`src/rtl/conv_ch_accum.sv`:
```
// Multi-channel convolution accumulator.
// An input register, a product stage, a window-sum stage and an accumulate/output
// stage. A channel counter tags beats first/last so that partial sums over
// several input channels collapse into one biased, ReLU'd, saturated result.
module conv_ch_accum #(
    parameter int MULT   = 0,
    parameter int useCLA = 0,
    parameter int KERNEL = 3,
    parameter int N      = 4,
    parameter int M      = 4,
    parameter int E      = 4,
    parameter int CH_MAX = 4,
    parameter int CE     = 2,
    parameter int SIGNED = 0,
    parameter int OUT_W  = 8,
    localparam int ACC_W = N + M + E + CE + 1
) (
    input  logic                            clk,
    input  logic                            rst,
    input  logic [KERNEL*KERNEL*N-1:0]      data2conv,
    input  logic [KERNEL*KERNEL*M-1:0]      w,
    input  logic                            en_in,
    output logic                            in_ready,
    input  logic [CE:0]                     cfg_ch,
    input  logic                            cfg_relu,
    input  logic signed [ACC_W-1:0]         bias,
    output logic [OUT_W-1:0]                d_out,
    output logic                            en_out,
    input  logic                            out_ready
);
    localparam int K2  = KERNEL * KERNEL;
    localparam int P_W = N + M;
    localparam int S_W = N + M + E;
    localparam int R_W = ACC_W + 1;
    localparam logic signed [R_W-1:0] HI = (SIGNED != 0) ? R_W'((64'sd1 <<< (OUT_W - 1)) - 64'sd1)
                                                         : R_W'((64'sd1 <<< OUT_W) - 64'sd1);
    localparam logic signed [R_W-1:0] LO = (SIGNED != 0) ? R_W'(-(64'sd1 <<< (OUT_W - 1)))
                                                         : R_W'(64'sd0);

    // Window-sum adders: bit-level ripple or flattened lookahead carries.
    function automatic logic [S_W-1:0] add_rca(input logic [S_W-1:0] a, input logic [S_W-1:0] b);
        logic [S_W-1:0] s;
        logic c;
        c = 1'b0;
        for (int i = 0; i < S_W; i++) begin
            s[i] = a[i] ^ b[i] ^ c;
            c    = (a[i] & b[i]) | (c & (a[i] ^ b[i]));
        end
        return s;
    endfunction

    function automatic logic [S_W-1:0] add_cla(input logic [S_W-1:0] a, input logic [S_W-1:0] b);
        logic [S_W-1:0] g, p;
        logic [S_W:0]   c;
        logic           t;
        g = a & b;
        p = a ^ b;
        c = '0;
        for (int i = 0; i < S_W; i++) begin
            c[i+1] = g[i];
            t      = p[i];
            for (int j = i - 1; j >= 0; j--) begin
                c[i+1] = c[i+1] | (t & g[j]);
                t      = t & p[j];
            end
        end
        return p ^ c[S_W-1:0];
    endfunction

    function automatic logic [S_W-1:0] add_w(input logic [S_W-1:0] a, input logic [S_W-1:0] b);
        if (useCLA != 0) return add_cla(a, b);
        else             return add_rca(a, b);
    endfunction

    // Shift-and-add multiplier with a full-adder row per partial product.
    function automatic logic [P_W-1:0] mul_fa(input logic [P_W-1:0] a, input logic [P_W-1:0] b);
        logic [P_W-1:0] acc, pp;
        logic s, c;
        acc = '0;
        for (int i = 0; i < P_W; i++) begin
            pp = b[i] ? (a << i) : '0;
            c  = 1'b0;
            for (int j = 0; j < P_W; j++) begin
                s      = acc[j] ^ pp[j] ^ c;
                c      = (acc[j] & pp[j]) | (c & (acc[j] ^ pp[j]));
                acc[j] = s;
            end
        end
        return acc;
    endfunction

    function automatic logic [P_W-1:0] ext_d(input logic [N-1:0] x);
        if (SIGNED != 0) return P_W'($signed(x));
        else             return P_W'(x);
    endfunction

    function automatic logic [P_W-1:0] ext_w(input logic [M-1:0] x);
        if (SIGNED != 0) return P_W'($signed(x));
        else             return P_W'(x);
    endfunction

    function automatic logic [S_W-1:0] ext_p(input logic [P_W-1:0] x);
        if (SIGNED != 0) return S_W'($signed(x));
        else             return S_W'(x);
    endfunction

    logic stall, adv, take;
    assign stall    = en_out & ~out_ready;
    assign adv      = ~stall;
    assign in_ready = adv;
    assign take     = en_in & adv;

    logic [CE:0] cnt, ch_reg, ch_cfg, ch_now;
    logic        relu_reg, first_in, last_in, relu_now;

    // Clamp the requested channel count into 1..CH_MAX.
    always_comb begin
        ch_cfg = cfg_ch;
        if (cfg_ch == '0)                         ch_cfg = (CE+1)'(1);
        else if (cfg_ch > (CE+1)'(CH_MAX))        ch_cfg = (CE+1)'(CH_MAX);
    end

    assign first_in = (cnt == '0);
    assign ch_now   = first_in ? ch_cfg : ch_reg;
    assign last_in  = ((cnt + (CE+1)'(1)) == ch_now);
    assign relu_now = first_in ? cfg_relu : relu_reg;

    // Channel counter; config is latched on the first beat of every output.
    always_ff @(posedge clk) begin
        if (!rst) begin
            cnt      <= '0;
            ch_reg   <= '0;
            relu_reg <= 1'b0;
        end else if (take) begin
            cnt <= last_in ? '0 : cnt + (CE+1)'(1);
            if (first_in) begin
                ch_reg   <= ch_cfg;
                relu_reg <= cfg_relu;
            end
        end
    end

    logic [K2*N-1:0]          d0;
    logic [K2*M-1:0]          w0;
    logic                     v0, f0, l0, relu0;
    logic signed [ACC_W-1:0]  b0;

    // Input register: captures the accepted beat and its tags.
    always_ff @(posedge clk) begin
        if (!rst) begin
            v0 <= 1'b0; f0 <= 1'b0; l0 <= 1'b0; relu0 <= 1'b0;
            d0 <= '0; w0 <= '0; b0 <= '0;
        end else if (adv) begin
            v0 <= en_in;
            if (en_in) begin
                d0 <= data2conv; w0 <= w;
                f0 <= first_in; l0 <= last_in; relu0 <= relu_now; b0 <= bias;
            end
        end
    end

    logic [K2-1:0][P_W-1:0] prod, p1;
    logic                   v1, f1, l1, relu1;
    logic signed [ACC_W-1:0] b1;

    for (genvar gi = 0; gi < K2; gi++) begin : g_mul
        logic [P_W-1:0] a, b;
        assign a = ext_d(d0[gi*N +: N]);
        assign b = ext_w(w0[gi*M +: M]);
        if (MULT != 0) begin : g_fa
            assign prod[gi] = mul_fa(a, b);
        end else begin : g_op
            assign prod[gi] = a * b;
        end
    end

    // Stage 1: register the per-tap products.
    always_ff @(posedge clk) begin
        if (!rst) begin
            v1 <= 1'b0; f1 <= 1'b0; l1 <= 1'b0; relu1 <= 1'b0;
            p1 <= '0; b1 <= '0;
        end else if (adv) begin
            v1 <= v0; f1 <= f0; l1 <= l0; relu1 <= relu0;
            p1 <= prod; b1 <= b0;
        end
    end

    logic [S_W-1:0]          wsum, s2;
    logic                    v2, f2, l2, relu2;
    logic signed [ACC_W-1:0] b2;

    // Reduce the products into the window sum; E guard bits keep it exact.
    always_comb begin
        wsum = '0;
        for (int i = 0; i < K2; i++) wsum = add_w(wsum, ext_p(p1[i]));
    end

    // Stage 2: register the window sum.
    always_ff @(posedge clk) begin
        if (!rst) begin
            v2 <= 1'b0; f2 <= 1'b0; l2 <= 1'b0; relu2 <= 1'b0;
            s2 <= '0; b2 <= '0;
        end else if (adv) begin
            v2 <= v1; f2 <= f1; l2 <= l1; relu2 <= relu1;
            s2 <= wsum; b2 <= b1;
        end
    end

    logic signed [ACC_W-1:0] acc, s2_x, acc_sum;
    logic signed [R_W-1:0]   r, rr;
    logic [OUT_W-1:0]        sat;

    // Accumulate, then bias, optional ReLU and clamp to the output range.
    always_comb begin
        s2_x    = (SIGNED != 0) ? ACC_W'($signed(s2)) : ACC_W'($signed({1'b0, s2}));
        acc_sum = (f2 ? '0 : acc) + s2_x;
        r       = {acc_sum[ACC_W-1], acc_sum} + {b2[ACC_W-1], b2};
        rr      = r;
        if (relu2 && rr < 0) rr = '0;
        if (rr > HI)      sat = HI[OUT_W-1:0];
        else if (rr < LO) sat = LO[OUT_W-1:0];
        else              sat = rr[OUT_W-1:0];
    end

    // Stage 3: keep the partial sum, or emit the result on the last channel.
    always_ff @(posedge clk) begin
        if (!rst) begin
            acc    <= '0;
            d_out  <= '0;
            en_out <= 1'b0;
        end else if (adv) begin
            en_out <= v2 & l2;
            if (v2) begin
                if (l2) begin
                    d_out <= sat;
                    acc   <= '0;
                end else begin
                    acc <= acc_sum;
                end
            end
        end
    end

endmodule

```
`config.mk`:
```
export PLATFORM = ihp-sg13g2
export DESIGN_NAME = conv_ch_accum
export DESIGN_NICKNAME = d
export VERILOG_FILES = /design/src/rtl/conv_ch_accum.sv
export SDC_FILE = /design/constraint.sdc
export NUM_CORES = 1
export LEC_CHECK = 0
export BUFFER_PORTS_ARGS = -buffer_cell sg13g2_buf_4
export CAP_MARGIN = 10
export CORE_ASPECT_RATIO = 1.1
export CORE_MARGIN = 20
export CORE_UTILIZATION = 35
export DETAILED_ROUTE_END_ITERATION = 12
export HOLD_SLACK_MARGIN = 0.15
export MAX_ROUTING_LAYER = Metal4
export SYNTH_ARGS = -nofsm -noshare
export SYNTH_HDL_FRONTEND = slang
export SYNTH_SLANG_ARGS = --single-unit
```
`constraint.sdc`:
```
create_clock -name clk -period 6.95 [get_ports clk]
set_input_delay 1.7375 -clock clk [delete_from_list [all_inputs] [get_ports clk]]
set_output_delay 1.7375 -clock clk [all_outputs]
set_load 0.005 [all_outputs]
```
### Word level (Yosys, flattened, before mapping)

Cells that the tools add are included.

* bitwise logic cells: 341
* magnitude comparators: 4
* reduce and logical (&&, ||, !) cells: 6
* eq/ne operators: 1
* multiply operators: 9
* add/sub/neg operators: 3
* muxes and demuxes: 10

Operator list (count)
* 1-bit bitwise XOR: 142
* 1-bit bitwise AND: 141
* 4-bit by 4-bit multiplier with 8-bit output: 9
* 1-bit bitwise OR: 56
* 16-bit by 1-bit less-than comparator with 1-bit output, second input constant: 2
* 15-bit 2-to-1 mux: 2
* 15-bit by 15-bit adder with 16-bit output: 1
* 16-bit by 9-bit > comparator with 1-bit output, second input constant: 1
* 16-bit 2-to-1 mux: 1
* 8-bit 2-to-1 mux: 2
* 15-bit by 12-bit adder with 15-bit output: 1
* 3-bit 2-to-1 mux: 4
* 3-bit zero test: 2
* 2-bit AND reduction: 2
* 3-bit by 1-bit adder with 3-bit output, second input constant: 1
* 3-bit == test: 1
* 3-bit > comparator, second input constant: 1
* 3-bit AND reduction: 1
* 1-bit NOT: 2
* 1-bit logical AND: 1
* 1-bit 2-to-1 mux: 1

* register bits after elaboration: 244
* word-level logic and storage cells: 407
* output and inout bits: 10
* input bits: 95

### Logic depth before layout (Yosys ltp)

Gate-level depths: netlist (run 1).

* depth in word-level cells: 33
* gate-level depth with buffers: 34
* mapped depth without buffers: 22

### Worst setup path after synthesis (run 1)

No wires, ideal clock.

* kind: input -> output
* from: in out_ready
* to: out in_ready
* arrival: 2.376 ns
* cell stages on the path: 6
* path slack: 2.836 ns
* required time: 5.213 ns
* buffers on the path: 4
* cell sequence: nor2b_1 -> buf_1 -> inv_1 -> buf_1 -> buf_1 -> buf_1

* cells in the longest elaborated chain, start to end: 3

Ends and longest elaborated chain
* from (decl): RTL line 29 `input logic out_ready`
* 1-bit NOT: RTL line 108 `assign stall = en_out & ~out_ready;`
* 1-bit bitwise AND: RTL line 108
* 1-bit NOT (no source line)
* to (decl): RTL line 23 `output logic in_ready,`

No other way between the ends.

### Worst setup path in the final report (run 1)

* from: reg p1[1] (netlist bit)
* to: reg s2[10]

* cells in the longest elaborated chain, start to end: 32
* elaborated cells between the ends (all ways): 290
* those cells by class: bitwise (290)

Ends and longest elaborated chain
* from (decl): RTL line 162 `logic [K2-1:0][P_W-1:0] prod, p1;`
* from (signal assigned): RTL line 181 `p1 <= '0; b1 <= '0;`
* from (signal assigned): RTL line 184 `p1 <= prod; b1 <= b0;`
* 1-bit bitwise XOR: RTL line 46, 47
* 1-bit bitwise XOR / 1-bit bitwise AND (equally long branches): RTL line 46, 47
* 1-bit bitwise XOR / 1-bit bitwise OR (equally long branches): RTL line 46, 47
* 1-bit bitwise XOR / 1-bit bitwise AND (equally long branches): RTL line 46, 47
* 1-bit bitwise XOR / 1-bit bitwise OR (equally long branches): RTL line 46, 47
* 1-bit bitwise XOR / 1-bit bitwise AND (equally long branches): RTL line 46, 47
* 1-bit bitwise XOR / 1-bit bitwise OR (equally long branches): RTL line 46, 47
* 1-bit bitwise XOR / 1-bit bitwise AND (equally long branches): RTL line 46, 47
* [15 not listed]
* 1-bit bitwise AND / 1-bit bitwise XOR (equally long branches): RTL line 47, 46
* 1-bit bitwise OR (tied with other cells): RTL line 47 `c = (a[i] & b[i]) | (c & (a[i] ^ b[i]));`
* 1-bit bitwise AND / 1-bit bitwise XOR (equally long branches): RTL line 47, 46
* 1-bit bitwise OR / 1-bit bitwise XOR (equally long branches): RTL line 47
* 1-bit bitwise AND: RTL line 47
* 1-bit bitwise OR: RTL line 47
* 1-bit bitwise AND (2 in series): RTL line 47
* 1-bit bitwise XOR (*): RTL line 46 `s[i] = a[i] ^ b[i] ^ c;`
* to (signal assigned): RTL line 202 `s2 <= '0; b2 <= '0;`
* to (signal assigned): RTL line 205 `s2 <= wsum; b2 <= b1;`
* to (decl): RTL line 188 `logic [S_W-1:0] wsum, s2;`

Every way passes the cells marked *; elsewhere a longest branch is shown, timed or not.
A chain may end at the register's enable or synchronous reset.

==> run_results.csv, run 1 <==
group,metric,value,unit
clock_network,clk_latency,270,ps
timing,setup_tns,0,ps
layout,multi_input_area,21700,µm²
pwr,peakVddDrop,3.11,mV
setup_path,r2r_end,"s2[10]",
synth,synth_area,36800,µm²
layout,final_area,40500,µm²
place,post_dp_cell_area,38600,µm²
timing,fin_worst_skew,14.3,ps
synth,ys.flop_type,"dfrbpq_1",
global_routing,grt_max_degree,9,
place,place_hpwl,53.3,mm
setup_path,critPathRequiredTime,7090,ps
global_routing,grt.total_usage,9.00,%
detailed_routing,ant_nets,0,
detailed_routing,wl_per_cell,21.3,µm
detailed_routing,drc,0,
setup_path,cp_max_fo,8,
timing,maxSlewViolCount,0,
layout,instances_no_fill,3138,
floorplan,die-area,133000,µm²
synth,synth.area.top_cells,"dfrbpq_1 32%, nand2_1 9.6%, xnor2_1 7.8%",
timing,tightest_slew,401,ps
clock_network,htreeDepth,3,
floorplan,fp.dieW,349,µm
clock_network,cts_setup_buffers,0,
layout,diodes,0,
pwr,p_total,3.58,mW
setup_path,crit_top_cell,"xnor2_1",
clock_network,clkTransAtPathRegs,30,ps
place,io_buffers,103,
detailed_routing,route.vias.total,18200,
setup_path,crit_type,"reg -> reg",
detailed_routing,post_drt_via_cell_ratio,5.79,
detailed_routing,wl_metal2,36.2,mm
timing,setup_violations,0,
synth,seq_area_frac_synth,32.0,%
detailed_routing,dr.max_layer_used,"Metal4",
layout,drive_gt1_share,5.13,%
clock_network,cts_resized,0,
global_routing,antenna_found_initial,0,
detailed_routing,wl,66.7,mm
setup_path,endpoint_kind,"flop",
min_path,hold_class,"reg -> reg",
synth,synth_top_area_cell,"dfrbpq_1",
layout,largest_reg_flops,72,
layout,final_nets,3233,
setup_path,r2r-start,"p1[1]",
detailed_routing,drt_iter0_drc,767,
detailed_routing,dr_wl_metal3,29.4,mm
setup_path,critical_path.startpoint,"p1[1]",
clock_network,cts_tree,"built",
clock_network,postCtsHoldBufs,0,
synth,synth_cells,2920,
setup_path,max_stage_delay,370,ps
setup_path,crit_arrival,5010,ps
synth,syn_avg_cell_area,12.6,µm²
run_status,outcome,"complete, no violations",
clock_network,numCtsBuffers,39,
clock_network,clockBufferDepth,3,
min_path,hold_depth,2,
synth,ys_top_cells_by_count,"487 x nand2_1, 315 x buf_1, 273 x a21oi_1, 252 x nor2_1, 240 x dfrbpq_1",
setup_path,r2r_setup_slack,2080,ps
floorplan,die_y,380,µm
setup_path,path_cells,"a22oi_1 -> o21ai_1 -> a21oi_1 -> o21ai_1 -> nand2_1 -> a221oi_1 -> nor2_2 -> a221oi_1 -> xnor2_1 -> xnor2_1 -> xor2_1 -> xnor2_1 -> xnor2_1 -> xor2_1 -> xnor2_1 -> mux2_1 -> nor4_2 -> a22oi_1 -> o21ai_1 -> a21o_2 -> o21ai_1 -> a221oi_1",
timing,grt_setup_unrepaired,"no",
timing,drv_fanout,0,
floorplan,core-area,104000,µm²
clock_network,numClockSinks,240,
timing,layout_min_cycle_time,4870,ps
setup_path,slowest_stage,"o21ai_1",
timing,finalHoldViolCount,0,
setup_path,cp-start-kind,"flop",
synth,yosysMostFrequentCell,"nand2_1",
job,cap_violations,0,
setup_path,reg2reg_depth,22,
setup_path,worst-path-buf-inv,0,
synth,yosysWarnings,1,
detailed_routing,drt_first_pass_iters,5,
place,gp_congestion,0.628,
layout,fillCellCount,6742,
setup_path,cp_top_family,"compound AO/OA/AOI/OAI gates",
layout,area_growth,10.0,%
floorplan,start_util,35.4,%
min_path,hold_path_end,"b2[14]",
timing,slew_headroom,84.0,%
place,placed_cells,3097,
timing,hold_ws,292,ps
global_routing,grt_pass1_vias,18400,
floorplan,rows,89,
global_routing,grt_pass1_wl,109,mm
synth,ys_types,36,
floorplan,tap-cell-count,0,
detailed_routing,wl_metal4,1.12,mm
pwr,powerDensity,88.4,nW/µm²
floorplan,io_pins,105,
synth,synth_top_cell_area_share,32.0,%
timing,fmax,205,MHz
global_routing,grt-ovfl-total,0,
synth,synth_seq_cells,240,
pwr,leakage,4100,nW
min_path,hp-start,"b1[14]",
clock_network,clock_tree.root_cell,"buf_16",
layout,ff_latch_area,11800,µm²
timing,post-route-period-util,70.1,%
layout,largest-register,"p1",
layout,largestRegisters,"p1 x72, d0 x36, w0 x36",
kinds of logic (layout without fill, tap and decap cells):
logic type,count (synthesis),in the layout,synth area share (%)
and+or+nand+nor,1301,1301,30.0
buffers and inverters,449,428,8.93
xor gates and xnor gates,258,258,10.2
muxes,25,25,1.23
DFF,240,240,32.0
other,1,240,0.0197
AOI/OAI and AO/OA,646,646,17.7
placed cells by master (no fill, tap or decap), types with 75 or more instances in the layout:
cell      synthesis  layout
buf_4            10     103
tiehi             1     240
a21oi_1         273     273
o21ai_1         186     186
nand3_1          94      94
nor2_1          252     252
xnor2_1         197     197
nand2_1         487     487
inv_1            99      99
dfrbpq_1        240     240
nor3_1           83      83
buf_1           315     185
nand2b_1         75      75
metal layers:
layer | global-route usage (%) | vias to the layer above
Metal1 | - | 10100
Metal2 | 16.1 | 7863
Metal3 | 10.5 | 214
Metal4 | 0.00959 | 0
Metal5 | - | -
where the power goes:
part           internal (mW)  total, mW  switching, mW
registers               1.93       1.97         0.0355
clock network          0.858       1.30          0.440
logic                  0.126      0.309          0.183
how the worst max path moves through the flow:
stage,to,slack [ps],cells past startpoint
global route,s2[11],1600,22
detailed placement,s2[10],2140,22
global placement,s2[10],2190,22
floorplan,in_ready,2840,6
CTS,s2[10],2160,22
finish,s2[10],2080,22
worst register-to-register path: stages, from the launching register on:
cell      delay [ps]
dfrbpq_1         260
a22oi_1          160
o21ai_1          280
a21oi_1          180
o21ai_1          370
nand2_1          220
a221oi_1         300
nor2_2           110
a221oi_1         210
xnor2_1          250
xnor2_1          190
xor2_1           330
xnor2_1          170
xnor2_1          160
xor2_1           240
xnor2_1          260
mux2_1           220
nor4_2           160
a22oi_1          150
o21ai_1          170
a21o_2           160
o21ai_1           70
a221oi_1         130
layout make-up:
cell class	count	share of cell area, %
inverter	99	1.33
multi-input combinational	2230	53.7
timing repair buffer	288	7.01
clock buffer	41	4.59
tie	240	4.30
sequential	240	29.0
metrics by stage:
step | worst slack (ps) | util, %
floorplan | 2840 | -
global placement | 2190 | 37.2
detailed placement | 2140 | 37.2
CTS | 2160 | 39.0
global route | 1600 | 39.0
finish | 2080 | 39.0
No activity file was read; power rests on OpenSTA's default activity.
==> run 2, diff against run 1 <==
ABC_AREA = 1   (was unset)
clock period = 4.6 ns   (was 6.95 ns; I/O delays follow)
==> run_results.csv, run 2 <==
group,metric,value,unit
setup_path,endpoint_kind,"flop",
global_routing,grt.total_usage,8.89,%
global_routing,grt_pass1_vias,15200,
synth,ys_top_cells_by_count,"362 x nand2_1, 322 x inv_1, 308 x a21oi_1, 253 x o21ai_1, 240 x dfrbpq_1",
pwr,powerDensity,162,nW/µm²
clock_network,clkTransAtPathRegs,20,ps
timing,layout_min_cycle_time,4010,ps
layout,drive_gt1_share,9.42,%
job,cap_violations,0,
clock_network,clk_latency,260,ps
layout,layout_common_cells,"362 x nand2_1, 322 x inv_1, 308 x a21oi_1",
pwr,p_comb_share,13.7,%
synth,synth_area,31600,µm²
synth,synth_cells,2434,
synth,seq_area_frac_synth,37.2,%
synth,synth_seq_cells,240,
place,place_hpwl,46.9,mm
timing,fin_worst_skew,5.89,ps
timing,setup_violations,0,
detailed_routing,wl_metal4,953,µm
setup_path,worst-path-buf-inv,0,
layout,largest-register,"p1",
pwr,power_switching,1.20,mW
clock_network,numCtsBuffers,39,
layout,area_growth,13.6,%
timing,maxSlewViolCount,0,
global_routing,grt_pass1_wl,91.9,mm
synth,yosysMostFrequentCell,"nand2_1",
floorplan,io_pins,105,
setup_path,cp-start-kind,"flop",
detailed_routing,wl_metal2,29.4,mm
detailed_routing,wl_per_cell,20.8,µm
layout,largestRegisters,"p1 x72, d0 x36, w0 x36",
floorplan,fp.dieW,326,µm
synth,synth.area.top_cells,"dfrbpq_1 37%, xnor2_1 9.3%, a21oi_1 8.8%",
synth,synth_top_cell_area_share,37.2,%
layout,final_nets,2844,
global_routing,grt_max_degree,9,
pwr,swShare,20.7,%
pwr,peakVddDrop,3.85,mV
clock_network,cts_resized,0,
setup_path,crit_arrival,4140,ps
timing,setup_tns,0,ps
place,io_buffers,103,
synth,synth_top_area_cell,"dfrbpq_1",
detailed_routing,ant_nets,0,
layout,mostFrequentLayoutCell,"nand2_1",
floorplan,die-area,116000,µm²
clock_network,cts_tree,"built",
run_status,outcome,"complete, no violations",
timing,fmax,250,MHz
setup_path,crit_type,"reg -> reg",
setup_path,critPathRequiredTime,4740,ps
pwr,internal_power,4.59,mW
place,gp_congestion,0.654,
global_routing,grt-ovfl-total,0,
layout,largest_reg_flops,72,
floorplan,start_util,35.6,%
detailed_routing,dr_wl_metal3,26.7,mm
min_path,hold_class,"reg -> reg",
detailed_routing,post_drt_via_cell_ratio,5.37,
floorplan,core-area,88700,µm²
global_routing,antenna_found_initial,0,
timing,hold_ws,286,ps
pwr,leakage,3450,nW
synth,yosysWarnings,1,
clock_network,htreeDepth,3,
setup_path,cp_top_family,"simple AND/OR/NAND/NOR gates",
setup_path,crit_top_cell,"nand3_1",
detailed_routing,drt_first_pass_iters,5,
detailed_routing,drc,0,
timing,slew_headroom,84.9,%
clock_network,numClockSinks,240,
timing,tightest_slew,380,ps
timing,drv_fanout,0,
setup_path,cp_max_fo,4,
clock_network,clockBufferDepth,3,
detailed_routing,drt_iter0_drc,547,
layout,diodes,0,
timing,post-route-period-util,87.1,%
pwr,seqPwrFrac,52.6,%
synth,ys.flop_type,"dfrbpq_1",
synth,ys_types,32,
detailed_routing,wl,57.1,mm
pwr,pwr-share-clk,33.7,%
floorplan,tap-cell-count,0,
floorplan,die_y,355,µm
setup_path,r2r_setup_slack,590,ps
synth,syn_avg_cell_area,13.0,µm²
detailed_routing,route.vias.total,14800,
setup_path,max_stage_delay,250,ps
timing,grt_setup_unrepaired,"no",
timing,finalHoldViolCount,0,
clock_network,clock_tree.root_cell,"buf_16",
floorplan,rows,82,
setup_path,slowest_stage,"dfrbpq_1",
detailed_routing,dr.max_layer_used,"Metal4",
==> run 2: through the flow <==
step	instances	total power, mW	setup slack, ps	utilization [%]	area [µm²]
6_report	2749	5.80	594	40.5	35900
5_1_grt	2749	6.03	21.9	40.5	35900
4_1_cts	2748	5.84	554	40.4	35900
3_5_place_dp	2707	3.86	539	38.3	34000
3_3_place_gp	2707	3.84	662	38.3	34000
2_1_floorplan	2673	3.69	1300	-	33300
==> run 2: cells by family (layout without fill, tap and decap cells) <==
family                    Yosys count  count (layout)  share of synthesized area, %
and+or+nand+nor                   776             776                          20.2
AOI/OAI and AO/OA                 612             612                          18.2
buffers and inverters             515             591                          11.0
xor gates and xnor gates          290             290                          13.3
DFF                               240             240                          37.2
other                               1             240                        0.0230
==> run 2: repair_timing <==
item | 4_1_cts | 5_1_grt
setup endpoints to repair | 0 | 1
hold buffers | 0 | 0
setup buffers | 0 | 1
==> run 2: layout make-up <==
cell class | instances | area (µm²)
multi-input combinational | 1678 | 16400
tie | 240 | 1740
timing repair buffer | 216 | 2320
inverter | 334 | 1840
fill | 5637 | 52800
sequential | 240 | 11800
clock buffer | 41 | 1860
==> run 2: metal layers <==
metal,up-vias,GRT usage (%)
Metal5,-,-
Metal1,8270,-
Metal2,6294,15.1
Metal3,188,11.0
Metal4,0,0.0110
==> run 2: worst paths after layout <==
kind,from,to,cells past startpoint
max,p1[1],s2[10],27
min,v2,v2,2
max reg2reg,p1[1],s2[10],27
min reg2reg,v2,v2,2
==> run 2: worst reg2reg max path, stage delays in order (launching register included) <==
cell and delay (ps):
dfrbpq_1 250, nand2_2 100, nand3_1 90, nand3_1 200, nand3_1 90, nand3_1 240
nand3_1 90, nand3_1 230, nand3_1 100, nand3_1 200, nand3_1 100, nand3_1 160
a21oi_1 160, nand3_1 190, nand2_2 60, nand2_1 110, o21ai_1 100, a21oi_2 110
o21ai_1 170, a21oi_2 110, o21ai_1 200, nand3_1 130, nand2_2 70, xor2_1 160
nor2b_2 160, nand3_1 140, nand2_1 110, a21oi_2 70
==> run 2: power by group through the flow <==
stage | Clock [mW] | Sequential, mW | Combinational, mW
after global placement | 0 | 3.07 | 0.767
after detailed placement | 0 | 3.07 | 0.789
final | 1.95 | 3.05 | 0.796
after global routing | 2.07 | 3.06 | 0.900
after CTS | 1.99 | 3.05 | 0.794
after floorplan | 0 | 3.02 | 0.672
==> run 3, diff against run 2 <==
CAP_MARGIN = unset   (was 10)
CORE_MARGIN = unset   (was 20)
REMOVE_ABC_BUFFERS = 1   (was unset)
==> run_results.csv, run 3 (synthesis gave the netlist of run 2 again) <==
group,metric,value,unit
setup_path,crit_type,"reg -> reg",
timing,maxSlewViolCount,0,
layout,utilization,40.4,%
clock_network,numCtsBuffers,39,
clock_network,cts_tree,"built",
pwr,peakVddDrop,5.04,mV
clock_network,cts_resized,0,
timing,fmax,261,MHz
clock_network,clockBufferDepth,3,
place,io_buffers,103,
layout,largestRegisters,"p1 x72, d0 x36, w0 x36",
setup_path,r2r_setup_slack,770,ps
global_routing,grt_max_degree,9,
detailed_routing,route.vias.total,14700,
global_routing,antenna_found_initial,0,
pwr,leakage,3460,nW
setup_path,endpoint_kind,"flop",
setup_path,cp-start-kind,"flop",
layout,area_growth,13.5,%
layout,layout_common_cells,"362 x nand2_1, 322 x inv_1, 308 x a21oi_1",
global_routing,grt_pass1_wl,88.3,mm
global_routing,globalRoutemetal3Util,9.74,%
layout,diodes,0,
global_routing,gr-usage-metal4,0.109,%
layout,largest_reg_flops,72,
timing,grt_setup_unrepaired,"no",
layout,largest-register,"p1",
detailed_routing,wl_per_cell,19.6,µm
global_routing,grt.total_usage,8.66,%
min_path,hold_class,"reg -> reg",
global_routing,grt_use_metal2,15.8,%
floorplan,core-area,88700,µm²
timing,slew_headroom,85.1,%
clock_network,postCtsHoldBufs,0,
clock_network,numClockSinks,240,
layout,mostFrequentLayoutCell,"nand2_1",
place,place_hpwl,43.5,mm
timing,fin_worst_skew,11.3,ps
floorplan,rows,82,
clock_network,clk_latency,270,ps
floorplan,die_y,350,µm
layout,drive_gt1_share,9.39,%
floorplan,tap-cell-count,0,
clock_network,cts_setup_buffers,0,
setup_path,crit_arrival,3970,ps
setup_path,cp_max_fo,4,
layout,final_nets,2843,
detailed_routing,ant_nets,0,
floorplan,die-area,113000,µm²
floorplan,io_pins,105,
place,gp_congestion,0.578,
global_routing,grt.busiest_layer,"Metal2",
detailed_routing,drt_first_pass_iters,4,
detailed_routing,drt_iter0_drc,575,
timing,layout_min_cycle_time,3830,ps
place,post_dp_cell_area,34000,µm²
timing,finalHoldViolCount,0,
detailed_routing,wl,53.8,mm
timing,post-route-period-util,83.2,%
global_routing,grt_pass1_vias,15000,
floorplan,start_util,35.6,%
run_status,outcome,"complete, no violations",
pwr,powerDensity,161,nW/µm²
clock_network,htreeDepth,3,
detailed_routing,drc,0,
setup_path,critPathRequiredTime,4750,ps
clock_network,clock_tree.root_cell,"buf_16",
timing,setup_violations,0,
global_routing,grt-ovfl-total,0,
timing,drv_fanout,0,
clock_network,clkTransAtPathRegs,20,ps
timing,setup_tns,0,ps
timing,tightest_slew,374,ps
job,cap_violations,0,
layout,final_area,35900,µm²
detailed_routing,post_drt_via_cell_ratio,5.35,
floorplan,fp.dieW,321,µm
==> run 3: cell types whose count changed in the layout (fill, tap and decap cells not counted) <==
cell and delta:
buf_4 -1
==> run 3: final cells by class <==
| class | count | area [µm²] |
|---|---|---|
| flip-flops and latches | 240 | 11800 |
| inverters | 334 | 1840 |
| multi-input cells | 1678 | 16400 |
| fillers | 5659 | 52800 |
| clock buffers | 41 | 1860 |
| tie cells | 240 | 1740 |
| repair buffers | 215 | 2310 |
==> run 3: final timing paths <==
kind                            depth (start not counted)   from     end
worst max-delay path                                   27  p1[1]  s2[10]
worst min-delay path                                    2     l1      l1
worst max register to register                         27  p1[1]  s2[10]
worst min register to register                          2     l1      l1
==> run 3: stage by stage <==
| step | std cells | worst slack (ps) | power, mW | hold slack (ps) |
|---|---|---|---|---|
| 6_report | 2748 | 774 | 5.78 | 287 |
| 5_1_grt | 2748 | 319 | 6.01 | 312 |
| 4_1_cts | 2748 | 807 | 5.82 | 291 |
| 3_5_place_dp | 2707 | 787 | 3.84 | 284 |
| 3_3_place_gp | 2707 | 908 | 3.82 | 280 |
| 2_1_floorplan | 2492 | -4110 | 3.64 | 266 |
==> run 3: critical path, cell delays in order, from the launching register on <==
cell and delay, ps:
dfrbpq_1 230, nand2_2 100, nand3_1 90, nand3_1 210, nand3_1 90, nand3_1 210
nand3_1 90, nand3_1 220, nand3_1 100, nand3_1 210, nand3_1 110, nand3_1 170
a21oi_1 150, nand3_1 140, nand2_2 60, nand2_1 100, o21ai_1 90, a21oi_2 100
o21ai_1 170, a21oi_2 110, o21ai_1 200, nand3_1 130, nand2_2 60, xor2_1 170
nor2b_2 160, nand3_1 100, nand2_1 80, a21oi_2 50
==> run 3: metal layers <==
| layer | routed length, µm | up-vias |
|---|---|---|
| Metal3 | 22400 | 182 |
| Metal2 | 30500 | 6251 |
| Metal4 | 906 | 0 |
| Metal5 | 0 | - |
| Metal1 | - | 8259 |
==> run 3: report_power, final <==
part	switching (mW)	internal, mW	total (mW)
Clock	0.661	1.30	1.96
Sequential	0.0719	2.97	3.04
Combinational	0.457	0.322	0.780
Total	1.19	4.59	5.78
